===== config.mk =====
export PLATFORM = asap7
export DESIGN_NAME = pwm_capture
export DESIGN_NICKNAME = d
export VERILOG_FILES = /design/src/rtl/pwmcap_pkg.sv /design/src/rtl/pwmcap_sync.sv /design/src/rtl/pwm_capture.sv
export SDC_FILE = /design/constraint.sdc
export NUM_CORES = 1
export LEC_CHECK = 0
export BUFFER_PORTS_ARGS = -buffer_cell BUFx2_ASAP7_75t_R
export CAP_MARGIN = 20
export CORE_UTILIZATION = 50
export CORNER = TC
export DETAILED_ROUTE_END_ITERATION = 16
export PLACE_DENSITY = 0.72
export SYNTH_ARGS = -nofsm -noshare
export SYNTH_HDL_FRONTEND = slang
export SYNTH_SLANG_ARGS = --single-unit
export TNS_END_PERCENT = 30

===== constraint.sdc =====
# times in ps, capacitances in fF
create_clock -name clk -period 540 [get_ports clk]
set_input_delay 54 -clock clk [delete_from_list [all_inputs] [get_ports clk]]
set_output_delay 54 -clock clk [all_outputs]
set_load 1 [all_outputs]

===== src/rtl/pwmcap_pkg.sv =====
// Shared types and helpers for the PWM capture path.
// Period derivation and duty saturation live here so the top stays parameter-clean.
package pwmcap_pkg;

  typedef enum logic {
    HUNT  = 1'b0,
    TRACK = 1'b1
  } state_t;

  function automatic int unsigned period_of(input int unsigned cnt_w);
    return 32'd1 << cnt_w;
  endfunction

  // A full-high period measures 2^cnt_w, one beyond the sample range.
  function automatic logic [31:0] sat_duty(input logic [31:0] cnt, input int unsigned cnt_w);
    logic [31:0] max_v;
    max_v = (32'd1 << cnt_w) - 32'd1;
    return (cnt > max_v) ? max_v : cnt;
  endfunction

endpackage


===== src/rtl/pwmcap_sync.sv =====
// Two-flop synchroniser for the asynchronous PWM pin plus rising-edge detect.
// Latency: pwm_s_o two cycles after the pin; rise_o combinational on pwm_s_o. No backpressure.
module pwmcap_sync (
  input  logic clk,
  input  logic rstn,
  input  logic pwm_i,
  output logic pwm_s_o,
  output logic rise_o
);

  logic r_meta;
  logic r_sync;
  logic r_dly;

  always_ff @(posedge clk) begin
    if (!rstn) begin
      r_meta <= 1'b0;
      r_sync <= 1'b0;
      r_dly  <= 1'b0;
    end else begin
      r_meta <= pwm_i;
      r_sync <= r_meta;
      r_dly  <= r_sync;
    end
  end

  assign pwm_s_o = r_sync;
  assign rise_o  = r_sync & ~r_dly;

endmodule


===== src/rtl/pwm_capture.sv =====
// Recovers duty samples from a fixed-period PWM stream; PWMCAP_AVG_EN selects a 4-tap moving average.
// Latency: pin rise to sample_valid_o in 3 cycles (4 with averaging). Backpressure: none upstream;
// an unconsumed sample is overwritten and flagged on overrun_o.
module pwm_capture
  import pwmcap_pkg::*;
#(
  parameter int unsigned CNT_W    = 11,
  parameter int unsigned TOL      = 4,
  parameter int unsigned LOCK_CNT = 4
) (
  input  logic             clk,
  input  logic             rstn,
  input  logic             pwm_i,
  output logic [CNT_W-1:0] sample_o,
  output logic             sample_valid_o,
  input  logic             sample_ready_i,
  output logic             locked_o,
  output logic             period_err_o,
  output logic             overrun_o
);

  localparam int unsigned PW     = CNT_W + 2;
  localparam int unsigned HW     = CNT_W + 1;
  localparam int unsigned GW     = $clog2(LOCK_CNT + 1);
  localparam int unsigned PERIOD = period_of(CNT_W);
  localparam logic [PW-1:0]    P_MIN = PW'(PERIOD - TOL);
  localparam logic [PW-1:0]    P_MAX = PW'(PERIOD + TOL);
  localparam logic [CNT_W-1:0] D_MAX = '1;

  logic             w_pwm_s;
  logic             w_rise;
  logic             w_timeout;
  logic             w_per_ok;
  logic [PW-1:0]    r_per;
  logic [HW-1:0]    r_high;
  state_t           r_state;
  state_t           w_state_nxt;
  logic [GW-1:0]    r_good;
  logic [GW-1:0]    w_good_nxt;
  logic             w_emit;
  logic             w_bad;
  logic             w_lock_nxt;
  logic [CNT_W-1:0] w_duty;

  logic             w_o_emit;
  logic             w_o_bad;
  logic             w_o_lock;
  logic [CNT_W-1:0] w_o_sample;

  logic [CNT_W-1:0] r_sample;
  logic             r_valid;
  logic             r_locked;
  logic             r_err;
  logic             r_ovr;

  pwmcap_sync u_sync (
    .clk     (clk),
    .rstn    (rstn),
    .pwm_i   (pwm_i),
    .pwm_s_o (w_pwm_s),
    .rise_o  (w_rise)
  );

  // The timeout reload keeps r_per from ever passing P_MAX.
  assign w_timeout = !w_rise && (r_per >= P_MAX);
  assign w_per_ok  = (r_per >= P_MIN) && (r_per <= P_MAX);
  assign w_duty    = w_rise ? CNT_W'(sat_duty(32'(r_high), CNT_W))
                            : (w_pwm_s ? D_MAX : '0);

  always_ff @(posedge clk) begin
    if (!rstn) begin
      r_per  <= '0;
      r_high <= '0;
    end else if (w_rise) begin
      r_per  <= PW'(1);
      r_high <= HW'(1);
    end else if (w_timeout) begin
      r_per  <= PW'(1);
      r_high <= HW'(w_pwm_s);
    end else begin
      r_per  <= r_per + 1'b1;
      r_high <= r_high + HW'(w_pwm_s);
    end
  end

  always_ff @(posedge clk) begin
    if (!rstn) begin
      r_state <= HUNT;
      r_good  <= '0;
    end else begin
      r_state <= w_state_nxt;
      r_good  <= w_good_nxt;
    end
  end

  always_comb begin
    w_state_nxt = r_state;
    w_good_nxt  = r_good;
    w_emit      = 1'b0;
    w_bad       = 1'b0;
    case (r_state)
      HUNT: begin
        if (w_rise || w_timeout) w_state_nxt = TRACK;
      end
      TRACK: begin
        if (w_rise && !w_per_ok) begin
          w_bad      = 1'b1;
          w_good_nxt = '0;
        end else if (w_rise || w_timeout) begin
          w_emit = 1'b1;
          if (r_good < GW'(LOCK_CNT)) w_good_nxt = r_good + 1'b1;
        end
      end
      default: w_state_nxt = HUNT;
    endcase
  end

  assign w_lock_nxt = (w_good_nxt >= GW'(LOCK_CNT));

`ifdef PWMCAP_AVG_EN
  logic [CNT_W-1:0] r_hist [4];
  logic             r_p_emit;
  logic             r_p_bad;
  logic             r_p_lock;
  logic [CNT_W+1:0] w_sum;

  // History updates on the event cycle; the average is registered one cycle later.
  always_ff @(posedge clk) begin
    if (!rstn) begin
      for (int i = 0; i < 4; i++) r_hist[i] <= '0;
      r_p_emit <= 1'b0;
      r_p_bad  <= 1'b0;
      r_p_lock <= 1'b0;
    end else begin
      r_p_emit <= w_emit;
      r_p_bad  <= w_bad;
      r_p_lock <= w_lock_nxt;
      if (w_bad) begin
        for (int i = 0; i < 4; i++) r_hist[i] <= '0;
      end else if (w_emit) begin
        r_hist[0] <= w_duty;
        for (int i = 1; i < 4; i++) r_hist[i] <= r_hist[i-1];
      end
    end
  end

  assign w_sum      = {2'b00, r_hist[0]} + {2'b00, r_hist[1]}
                    + {2'b00, r_hist[2]} + {2'b00, r_hist[3]};
  assign w_o_emit   = r_p_emit;
  assign w_o_bad    = r_p_bad;
  assign w_o_lock   = r_p_lock;
  assign w_o_sample = w_sum[CNT_W+1:2];
`else
  assign w_o_emit   = w_emit;
  assign w_o_bad    = w_bad;
  assign w_o_lock   = w_lock_nxt;
  assign w_o_sample = w_duty;
`endif

  always_ff @(posedge clk) begin
    if (!rstn) begin
      r_sample <= '0;
      r_valid  <= 1'b0;
      r_locked <= 1'b0;
      r_err    <= 1'b0;
      r_ovr    <= 1'b0;
    end else begin
      r_err    <= w_o_bad;
      r_locked <= w_o_lock;
      if (w_o_emit) begin
        r_sample <= w_o_sample;
        r_valid  <= 1'b1;
        if (r_valid && !sample_ready_i) r_ovr <= 1'b1;
      end else if (r_valid && sample_ready_i) begin
        r_valid <= 1'b0;
      end
    end
  end

  assign sample_o       = r_sample;
  assign sample_valid_o = r_valid;
  assign locked_o       = r_locked;
  assign period_err_o   = r_err;
  assign overrun_o      = r_ovr;

endmodule

# Word level (Yosys, flattened, before mapping)
# Cells that the tools add are included.
dict set report word_totals {
  ff_bits 47
  wordCells 57
}
dict set report op_classes {
  n_addsub 3
  magnitude_cmp 6
  muxes 18
  bitwise_logic 3
  n_reduce_logical 13
}
# cell count
set op_table {}
lappend op_table {{11-bit two-way mux} 3}
lappend op_table {{13-bit by 1-bit adder with 13-bit output, second input constant} 1}
lappend op_table {{13-bit by 11-bit >= comparator with 1-bit output, second input constant} 1}
lappend op_table {{13-bit by 12-bit >= comparator with 1-bit output, second input constant} 1}
lappend op_table {{13-bit by 12-bit less-or-equal comparator with 1-bit output, second input constant} 1}
lappend op_table {{12-bit by 1-bit adder with 12-bit output} 1}
lappend op_table {{12-bit by 11-bit greater-than comparator with 1-bit output, second input constant} 1}
lappend op_table {{3-bit two-way mux} 4}
lappend op_table {{1-bit two-way mux} 11}
lappend op_table {{1-bit logical AND} 5}
lappend op_table {{2-bit AND reduction} 2}
lappend op_table {{3-bit by 1-bit adder with 3-bit output, second input constant} 1}
lappend op_table {{3-bit >= comparator, second input constant} 1}
lappend op_table {{1-bit logical NOT} 3}
lappend op_table {{3-bit < comparator, second input constant} 1}
lappend op_table {{3-bit OR reduction} 1}
lappend op_table {{1-bit NOT} 2}
lappend op_table {{2-bit nonzero test} 1}
lappend op_table {{1-bit AND} 1}
lappend op_table {{1-bit logical OR} 1}

# Longest topological paths before layout
# Gate-level depths: netlist of the first run.
dict set report logic_depth {
  depth_word 9
  ltp_mapped 7
}

# Modules after synthesis
# From an unflattened synthesis of the first run, not the netlist that was laid out.
dict set report hier_totals {
  cells_unflattened 216
  area_unflattened_um2 29.714
}
# mod n_inst cells_per_inst area_per_inst_um2 seq_area_each_um2
set modules_own_cells {}
lappend modules_own_cells {pwm_capture 1 207 28.241 12.539}
lappend modules_own_cells {pwmcap_sync 1 9 1.473 0.875}

# Least setup slack after synthesis of the first run
# OpenSTA, ideal clock, no wires.
dict set report synth_path {
  kind {flip-flop to flip-flop}
  startpoint {register r_high[0]}
  endpoint {register r_high[10]}
  arrival_ps 288.6
  required_time_ps 525.1
  path_slack_ps 236.4
  path_stages_with_launch 6
  n_path_buf 0
  period_less_slack_ps 303.6
  cell_sequence {DFFHQNx1 -> OR5x2 -> OR4x2 -> OR4x1 -> XOR2x2 -> AND2x4}
}
dict set report synth_between {
  elab_chain_cells 1
}
# element line
set synth_lines {}
lappend synth_lines {{from (decl)} pwm_capture.sv:35} ;# logic [HW-1:0] r_high;
lappend synth_lines {{from (signal assigned)} pwm_capture.sv:79} ;# r_high <= HW'(w_pwm_s);
lappend synth_lines {{from (signal assigned)} pwm_capture.sv:82} ;# r_high <= r_high + HW'(w_pwm_s);
lappend synth_lines {{12-bit by 1-bit adder with 12-bit output} pwm_capture.sv:82}
# Every way passes these cells.
# A chain may end at the register's enable or synchronous reset.

# Worst setup path after layout of the first run
dict set report layout_path {
  startpoint {register r_per[9]}
  endpoint {register r_high[11]}
}
dict set report layout_between {
  elab_chain_cells 3
}
# element line
set layout_lines {}
lappend layout_lines {{from (decl)} pwm_capture.sv:34} ;# logic [PW-1:0] r_per;
lappend layout_lines {{from (signal assigned)} pwm_capture.sv:81} ;# r_per <= r_per + 1'b1;
lappend layout_lines {{13-bit by 12-bit >= comparator with 1-bit output} pwm_capture.sv:65} ;# assign w_timeout = !w_rise && (r_per >= P_MAX);
lappend layout_lines {{1-bit logical AND} pwm_capture.sv:65}
lappend layout_lines {{3-bit OR reduction (no line)} n/a}
# Every way passes these cells.

==> results of run 1 <==
## layout by cell type (no fill, tap or decap), drive strengths merged, types with 2 or more instances in the layout
| master | synthesis | final |
|---|---|---|
| AO21 | 15 | 15 |
| OR4 | 2 | 2 |
| OR2 | 8 | 8 |
| AND3 | 25 | 25 |
| OA21 | 6 | 6 |
| OA211 | 2 | 2 |
| DFFHQN | 46 | 46 |
| NOR2 | 5 | 5 |
| NAND2 | 24 | 24 |
| AOI22 | 8 | 8 |
| OR3 | 11 | 11 |
| AND4 | 2 | 2 |
| BUF | 7 | 25 |
| XOR2 | 3 | 3 |
| INV | 22 | 23 |
| OAI21 | 8 | 8 |
| OR5 | 3 | 3 |
| AOI211 | 2 | 2 |
| AND2 | 7 | 7 |
## routing by layer
layer / track usage, % / up-vias
M3: 10.21 / 59
M5: 1.715 / 0
M6: 0 / 0
M4: 2.418 / 13
M1: - / 761
M7: 0 / -
M2: 15.05 / 944
## worst max path at each step
stage                  to  cells past startpoint
2_1_floorplan  r_high[10]                      5
3_3_place_gp   r_high[11]                      4
3_5_place_dp   r_high[10]                      5
4_1_cts        r_high[11]                      4
5_1_grt        r_high[11]                      4
6_report       r_high[11]                      4
## cell type report
type,instances,area share (%)
clock buffer,7,3.808
tie,1,0.1344
tap,54,4.839
clock inverter,1,0.2240
multi-input combinational,137,42.79
timing repair buffer,18,4.032
inverter,22,2.957
sequential,46,41.22
## registers in the layout (all words and copies together) (netlist names)
name            cells
sample_o           11
period_err_o        1
r_state             1
u_sync.r_dly        1
sample_valid_o      1
u_sync.pwm_s_o      1
overrun_o           1
r_per              13
u_sync.r_meta       1
r_high             12
r_good              3
## critical path, stage by stage (launching register included)
cell,delay (ps)
DFFHQNx1,76
AND4x1,41
AO32x1,46
AND3x1,92
AND3x2,53
## power groups by stage
| stage | combinational (mW) | clock, mW | sequential [mW] |
|---|---|---|---|
| 2_1_floorplan | 0.0104 | 0 | 0.110 |
| 3_3_place_gp | 0.0121 | 0 | 0.110 |
| 3_5_place_dp | 0.0122 | 0 | 0.110 |
| 4_1_cts | 0.0122 | 0.0820 | 0.105 |
| 5_1_grt | 0.0128 | 0.0852 | 0.105 |
| 6_report | 0.0121 | 0.0810 | 0.105 |
## cells by family after synthesis
| family | count (synthesis) | synth area share (%) |
|---|---|---|
| other cells | 1 | 0.1516 |
| xor+xnor | 3 | 1.668 |
| flops | 46 | 46.49 |
| simple gates | 89 | 28.20 |
| buf+inv | 29 | 5.104 |
| compound gates | 45 | 18.39 |
## through the flow
stage	total power, mW	cells	setup slack, ps	area, um^2	hold WS, ps
global placement	0.1219	278	223.9	31.23	49.05
floorplan	0.1199	213	236.4	28.85	48.36
global route	0.2033	286	201.4	32.54	3.457
detailed placement	0.1220	278	222.4	31.23	49.59
CTS	0.1993	286	216.7	32.54	6.370
finish	0.1982	286	216.2	32.54	8.052
==> impl_metrics.py, run 1 <==
metrics = {
    "timing": {
        "rsz0062_at_grt": "false",
        "relSlewSlack_pct": 53.13,
        "skew_ps": 5.930,
        "fmax_mhz": 3088,
        "finalHoldViolations": 0,
        "post-route-min-period_ps": 323.8,
        "slew_viol_final": 0,
        "period_share_pct": 59.97,
        "setup_tns_ps": 0,
        "tightest_slew_ps": 150.0,
        "setup_viol": 0,
    },
    "clock_tree": {
        "clk_latency_ps": 57,
        "clockBufferDepth": 2,
        "cts_hold_buf": 0,
        "cts_setup_buffers": 0,
        "htree_levels": 2,
        "tritoncts": "built",
        "cts_made_buffers": 5,
        "root_buffer": "BUFx2",
        "cts.sinks": 46,
        "cts_resized": 0,
        "clkTransAtPathRegs_ps": 43,
    },
    "logic_synthesis": {
        "ys_async_sr_fraction_pct": 0,
        "synth.avg_cell_area_um2": 0.1355,
        "synth.most_common_cell": "DFFHQNx1",
        "synthCells": 213,
        "synth_nets": 217,
        "ys_top_cells_by_area": "DFFHQNx1 46%, AND3x1 7.3%, NAND2x1 7.3%, AO21x1 4.5%, AOI22x1 4.0%",
        "yosysSeqAreaShare_pct": 46.49,
        "yosys-top-cells-count": "46 x DFFHQNx1, 24 x AND3x1, 24 x NAND2x1, 22 x INVx1, 15 x AO21x1",
        "ys_seq_elements": 46,
        "synth_area_leader_cell": "DFFHQNx1",
        "yosys.area.top_type_share_pct": 46.49,
        "synth_cell_types": 30,
        "syn_area_um2": 28.85,
        "ys.flop_type": "DFFHQNx1",
        "synth_warnings": 1,
    },
    "final_layout": {
        "utilization_pct": 59.05,
        "n_fill_cell": 296,
        "drive_above_1_share_pct": 24.57,
        "syn2layout_area_growth_pct": 12.78,
        "n_antenna_cell": 0,
        "fin_nets": 235,
        "seqCellArea_um2": 13.41,
        "multi_input_area_um2": 13.92,
    },
    "routing": {
        "vias": 1777,
        "drt-total-wl_um": 405,
        "wirelength_m2_um": 191,
        "via_per_inst": 6.213,
        "routed.top_layer": "M5",
        "m4WireLength_um": 27,
        "drt_iter0_drc": 35,
        "drtPass1Iterations": 2,
        "drc_errors": 0,
        "wl_per_cell_um": 1.416,
        "ant_nets": 0,
        "wl_m3_um": 178,
    },
    "setup_path": {
        "r2r_end": "r_high[11]",
        "critPathMaxFanout": 21,
        "r2r-start": "r_per[9]",
        "r2r_slack_ps": 216,
        "rr_worst_depth": 4,
        "cp-start-kind": "register",
        "crit_start": "r_per[9]",
        "cp-end-kind": "register",
        "arrival_ps": 367,
        "critPathKind": "reg2reg",
        "required_ps": 583,
    },
    "global_route": {
        "grt_max_degree": 22,
        "grt_pass1_wl_um": 704,
        "grt_usage_pct": 5.966,
        "overflow": 0,
        "grt_pass1_vias": 1623,
    },
    "placement": {
        "hpwl_um": 296.5,
        "port_buffers": 18,
        "place_congestion": 0.5406,
    },
    "die": {
        "dieArea_um2": 92.08,
        "die-width_um": 9.596,
        "core_um2": 55.11,
        "fp-row-count": 27,
        "start_util_pct": 52.36,
        "die_h_um": 9.596,
        "pin_count": 19,
    },
    "power_and_ir_drop": {
        "p_sw_share_pct": 21.90,
        "powerDensity_mw_per_mm2": 6091,
        "pwr-share-clk_pct": 40.9,
        "power_leakage_nw": 28.65,
        "seq_power_share_pct": 53.0,
        "p_sw_mw": 0.04341,
        "ir_drop_v": 0.001741,
        "pwr-share-comb_pct": 6.1,
        "p_int_mw": 0.1548,
    },
    "hold_path": {
        "worstHoldPathCells": 2,
        "hold_path_class": "in2reg",
        "min_to": "u_sync.r_meta",
        "worstHoldStart": "pwm_i",
    },
    "job": {
        "maxCapViolCount": 0,
    },
    "status": {
        "status": "finished clean",
    },
}
Power figures use the tool's default switching activity.
==> inputs of run 2 (changes only) <==
==> constraint.sdc (replaced) <==
# times in ps, capacitances in fF
create_clock -name clk -period 306 [get_ports clk]
set_input_delay 30.6 -clock clk [delete_from_list [all_inputs] [get_ports clk]]
set_output_delay 30.6 -clock clk [all_outputs]
set_load 1 [all_outputs]
==> impl_metrics.py, run 2 (same netlist as run 1, synthesis figures left out) <==
metrics = {
    "timing": {
        "rsz0062_at_grt": "false",
        "period_share_pct": 92.81,
        "relSlewSlack_pct": 67.31,
        "tightest_slew_ps": 104.6,
        "finalHoldViolations": 0,
        "fmax_mhz": 3521,
        "slew_viol_final": 0,
        "setup_tns_ps": 0,
        "timing.final.ws_setup_ps": 22.01,
        "post-route-min-period_ps": 284.0,
        "setup_viol": 0,
        "skew_ps": 7.681,
    },
    "global_route": {
        "grt_usage_pct": 6.016,
        "grt_pass1_vias": 1705,
        "grt_pass1_wl_um": 703,
        "overflow": 0,
        "grt_max_degree": 16,
    },
    "final_layout": {
        "postLayoutCellArea_um2": 34.34,
        "syn2layout_area_growth_pct": 19.00,
        "n_fill_cell": 283,
        "final_cell_mix": "46 x DFFHQNx1, 26 x BUFx2, 24 x NAND2x1, 24 x AND3x1, 22 x INVx1",
        "fin_nets": 256,
        "final_cells": 307,
        "n_antenna_cell": 0,
        "utilization_pct": 62.30,
        "largest_reg_flops": 13,
        "largest_register": "r_per",
        "drive_above_1_share_pct": 30.83,
        "final_common_cell": "DFFHQNx1",
    },
    "setup_path": {
        "critPathMaxFanout": 4,
        "r2r-start": "r_high[2]",
        "arrival_ps": 333,
        "r2r_slack_ps": 22,
        "cp-start-kind": "register",
        "required_ps": 355,
        "critPathKind": "reg2reg",
        "cp-end-kind": "register",
        "crit_start": "r_high[2]",
    },
    "die": {
        "pin_count": 19,
        "core_um2": 55.11,
        "die_h_um": 9.596,
        "start_util_pct": 52.36,
        "dieArea_um2": 92.08,
        "fp-row-count": 27,
        "die-width_um": 9.596,
    },
    "clock_tree": {
        "clkTransAtPathRegs_ps": 42,
        "cts_resized": 0,
        "clk_latency_ps": 59,
        "cts.sinks": 46,
        "cts_made_buffers": 5,
        "htree_levels": 2,
        "root_buffer": "BUFx2",
        "clockBufferDepth": 2,
        "tritoncts": "built",
        "cts_setup_buffers": 0,
        "cts_hold_buf": 2,
    },
    "placement": {
        "hpwl_um": 315.3,
        "place_congestion": 0.5315,
        "place_area_um2": 32.81,
        "port_buffers": 18,
        "dp.cells": 296,
        "dp_slack_ps": 26.39,
    },
    "routing": {
        "ant_nets": 0,
        "drt_iter0_drc": 38,
        "wl_per_cell_um": 1.358,
        "drt-total-wl_um": 417,
        "drc_errors": 0,
        "via_per_inst": 6.098,
        "vias": 1872,
        "drtPass1Iterations": 4,
    },
    "power_and_ir_drop": {
        "powerDensity_mw_per_mm2": 10270,
        "ir_drop_v": 0.004237,
        "power_leakage_nw": 32.20,
    },
    "job": {
        "maxCapViolCount": 0,
    },
    "status": {
        "status": "finished clean",
    },
    "hold_path": {
        "hold_path_class": "in2reg",
        "worstHoldStart": "rstn",
    },
}
-- run 2: through the flow --
stage | hold slack, ps | total power, mW
2_1_floorplan | 36.65 | 0.2116
3_3_place_gp | 49.00 | 0.2173
3_5_place_dp | 49.72 | 0.2176
4_1_cts | 0.2880 | 0.3538
5_1_grt | 4.362 | 0.3604
6_report | 5.150 | 0.3526
-- run 2: worst max-delay path, cell delays in order (launching register included) --
cell      delay, ps
DFFHQNx1         61
OR5x2            59
OR4x2            48
OR4x1            51
XOR2x2           40
AND2x4           18
-- run 2: area by class of cell --
cell class	instances	area, um^2	share of cell area (%)
inverters	22	0.9623	2.803
tie cells	1	0.04374	0.1274
flip-flops and latches	46	13.41	39.07
clock buffers	7	1.239	3.609
repair buffers	39	3.106	9.045
clock inverters	1	0.07290	0.2123
multi-input cells	137	13.92	40.55
well taps	54	1.575	4.586
-- run 2: where the power goes --
part / switching [mW] / leakage [nW] / internal, mW
Sequential: 0.00298 / 10.1 / 0.181
Clock: 0.0602 / 1.85 / 0.0826
Combinational: 0.0139 / 20.2 / 0.0114
Total: 0.0771 / 32.2 / 0.275
-- run 2: final timing paths --
kind | to | cells past startpoint
hold / removal | sample_valid_o | 2
setup reg to reg | r_high[10] | 5
hold reg to reg | u_sync.pwm_s_o | 1
setup / recovery | r_high[10] | 5
-- run 2: metal layers --
layer | routed length, um | global-route usage [%] | part of all wire, % | up-vias
M3 | 187 | 10.85 | 45 | 68
M2 | 186 | 14.24 | 45 | 988
M1 | - | - | - | 803
M7 | 0 | 0 | 0 | -
M5 | 8 | 1.906 | 1.9 | 0
M6 | 0 | 0 | 0 | 0
M4 | 34 | 2.600 | 8.2 | 13
==> inputs of run 3 (changes only) <==
--- a/config.mk
+++ b/config.mk
@@ -10,7 +10,7 @@
 export CORE_UTILIZATION = 50
 export CORNER = TC
 export DETAILED_ROUTE_END_ITERATION = 16
-export PLACE_DENSITY = 0.72
+export PLACE_DENSITY = 0.75
 export SYNTH_ARGS = -nofsm -noshare
 export SYNTH_HDL_FRONTEND = slang
 export SYNTH_SLANG_ARGS = --single-unit
==> constraint.sdc (replaced) <==
# times in ps, capacitances in fF
create_clock -name clk -period 240 [get_ports clk]
set_input_delay 36 -clock clk [delete_from_list [all_inputs] [get_ports clk]]
set_output_delay 36 -clock clk [all_outputs]
set_load 1 [all_outputs]
==> impl_metrics.py, run 3 (same netlist as run 1, synthesis figures left out) <==
metrics = {
    "routing": {
        "drt-total-wl_um": 439,
        "wl_per_cell_um": 1.347,
        "drc_errors": 0,
        "drtPass1Iterations": 3,
        "ant_nets": 0,
        "via_per_inst": 5.936,
        "vias": 1935,
        "drt_iter0_drc": 28,
    },
    "power_and_ir_drop": {
        "powerDensity_mw_per_mm2": 10930,
        "ir_drop_v": 0.002774,
        "power_leakage_nw": 35.64,
    },
    "final_layout": {
        "utilization_pct": 65.13,
        "final_common_cell": "DFFHQNx1",
        "largest_register": "r_per",
        "n_antenna_cell": 0,
        "largest_reg_flops": 13,
        "drive_above_1_share_pct": 36.76,
        "fin_nets": 275,
        "final_cell_mix": "46 x DFFHQNx1, 35 x BUFx3, 24 x BUFx2",
        "seqCellArea_um2": 13.41,
        "multi_input_area_um2": 14.11,
        "syn2layout_area_growth_pct": 24.41,
        "n_fill_cell": 281,
    },
    "setup_path": {
        "arrival_ps": 323,
        "slowest_stage": "DFFHQNx1",
        "critPathKind": "reg2reg",
        "cp-start-kind": "register",
        "cp-end-kind": "register",
        "required_ps": 289,
        "r2r-start": "r_high[3]",
        "r2r_end": "r_high[10]",
        "critPathMaxFanout": 4,
        "r2r_slack_ps": -34,
        "max_stage_delay_ps": 60,
        "rr_worst_depth": 5,
        "critical_path.cell_chain": "OR5x2, OR4x2, OR4x1, XOR2x2, AND2x4",
    },
    "die": {
        "die_h_um": 9.596,
        "fp-row-count": 27,
        "core_um2": 55.11,
        "start_util_pct": 52.36,
        "dieArea_um2": 92.08,
        "die-width_um": 9.596,
        "pin_count": 19,
    },
    "status": {
        "status": "finished with violations",
        "failed_checks": "setup timing",
    },
    "clock_tree": {
        "clk_latency_ps": 57,
        "root_buffer": "BUFx2",
        "tritoncts": "built",
        "clockBufferDepth": 2,
        "clkTransAtPathRegs_ps": 43,
        "htree_levels": 2,
        "cts_made_buffers": 5,
        "cts.sinks": 46,
    },
    "timing": {
        "setup_tns_ps": -368.6,
        "setup_viol": 24,
        "tightest_slew_ps": 50.39,
        "slew_viol_final": 0,
        "period_share_pct": 114.3,
        "finalHoldViolations": 0,
        "fmax_mhz": 3646,
        "relSlewSlack_pct": 84.25,
        "skew_ps": 6.142,
        "hold_slack_ps": 4.334,
        "post-route-min-period_ps": 274.3,
        "rsz0062_at_grt": "true",
        "timing.final.ws_setup_ps": -34.28,
    },
    "global_route": {
        "grt_pass1_wl_um": 754,
        "grt_pass1_vias": 1814,
        "overflow": 0,
        "grt_usage_pct": 6.465,
        "grt_max_degree": 16,
    },
    "placement": {
        "hpwl_um": 340.9,
        "place_congestion": 0.5212,
        "port_buffers": 18,
    },
    "hold_path": {
        "worstHoldStart": "sample_ready_i",
        "hold_path_class": "in2reg",
        "worstHoldPathCells": 3,
        "min_to": "sample_valid_o",
    },
    "job": {
        "maxCapViolCount": 0,
    },
}
==> run 3: final cells by class <==
type | count | share of cell area, %
Sequential cell | 46 | 37.37
Multi-Input combinational cell | 137 | 39.32
Clock inverter | 2 | 0.5280
Tie cell | 1 | 0.1219
Tap cell | 54 | 4.387
Inverter | 22 | 2.681
Timing Repair Buffer | 58 | 14.01
Clock buffer | 6 | 1.584
==> run 3: metal layers <==
metal  GRT usage [%]  wire length (um)  share of wire (%)
M7                 0                 0                  0
M6                 0                 0                  0
M5             2.334                11                2.5
M4             2.281                33                7.5
M3             12.85               209                 48
M2             14.10               185                 42
==> run 3: per-stage QoR <==
stage | setup slack (ps) | std cells | power, mW | cell area (um^2)
after floorplan | -59.86 | 213 | 0.2700 | 28.88
after global placement | -35.10 | 314 | 0.2814 | 34.61
after detailed placement | -35.73 | 314 | 0.2818 | 34.61
after CTS | -35.63 | 326 | 0.3934 | 35.74
after global routing | -40.29 | 326 | 0.4020 | 35.90
final | -34.28 | 326 | 0.3924 | 35.90
==> run 3: worst max-delay path: cells and delay by family, from the launching register on <==
family | cells | cell delay (ps)
flip-flops | 1 | 60
AND/OR/NAND/NOR | 4 | 169
XOR/XNOR | 1 | 39
==> run 3: worst max-delay path by stage <==
stage,startpoint,endpoint,slack (ps),cells past startpoint
finish,r_high[3],r_high[10],-34,5
global route,r_high[3],r_high[10],-40,5
CTS,r_high[0],r_high[10],-36,5
detailed placement,r_high[3],r_high[10],-36,5
global placement,r_high[3],r_high[10],-35,5
floorplan,r_high[1],r_high[10],-60,5
==> run 3: what timing repair did <==
action                                  in CTS  in global routing
gates cloned                                 0                  0
setup buffers                                3                  0
gates resized for setup                      2                  2
hold buffers                                 1                  0
pin swaps                                   22                  8
endpoints found under the hold margin        1                  0
endpoints found under the setup margin      38                 37
==> run 3: where the power goes <==
group	internal [mW]	switching [mW]	total [mW]
combinational	0.0187	0.0192	0.0379
sequential	0.231	0.00376	0.235
clock	0.0436	0.0758	0.119
total	0.293	0.0988	0.392
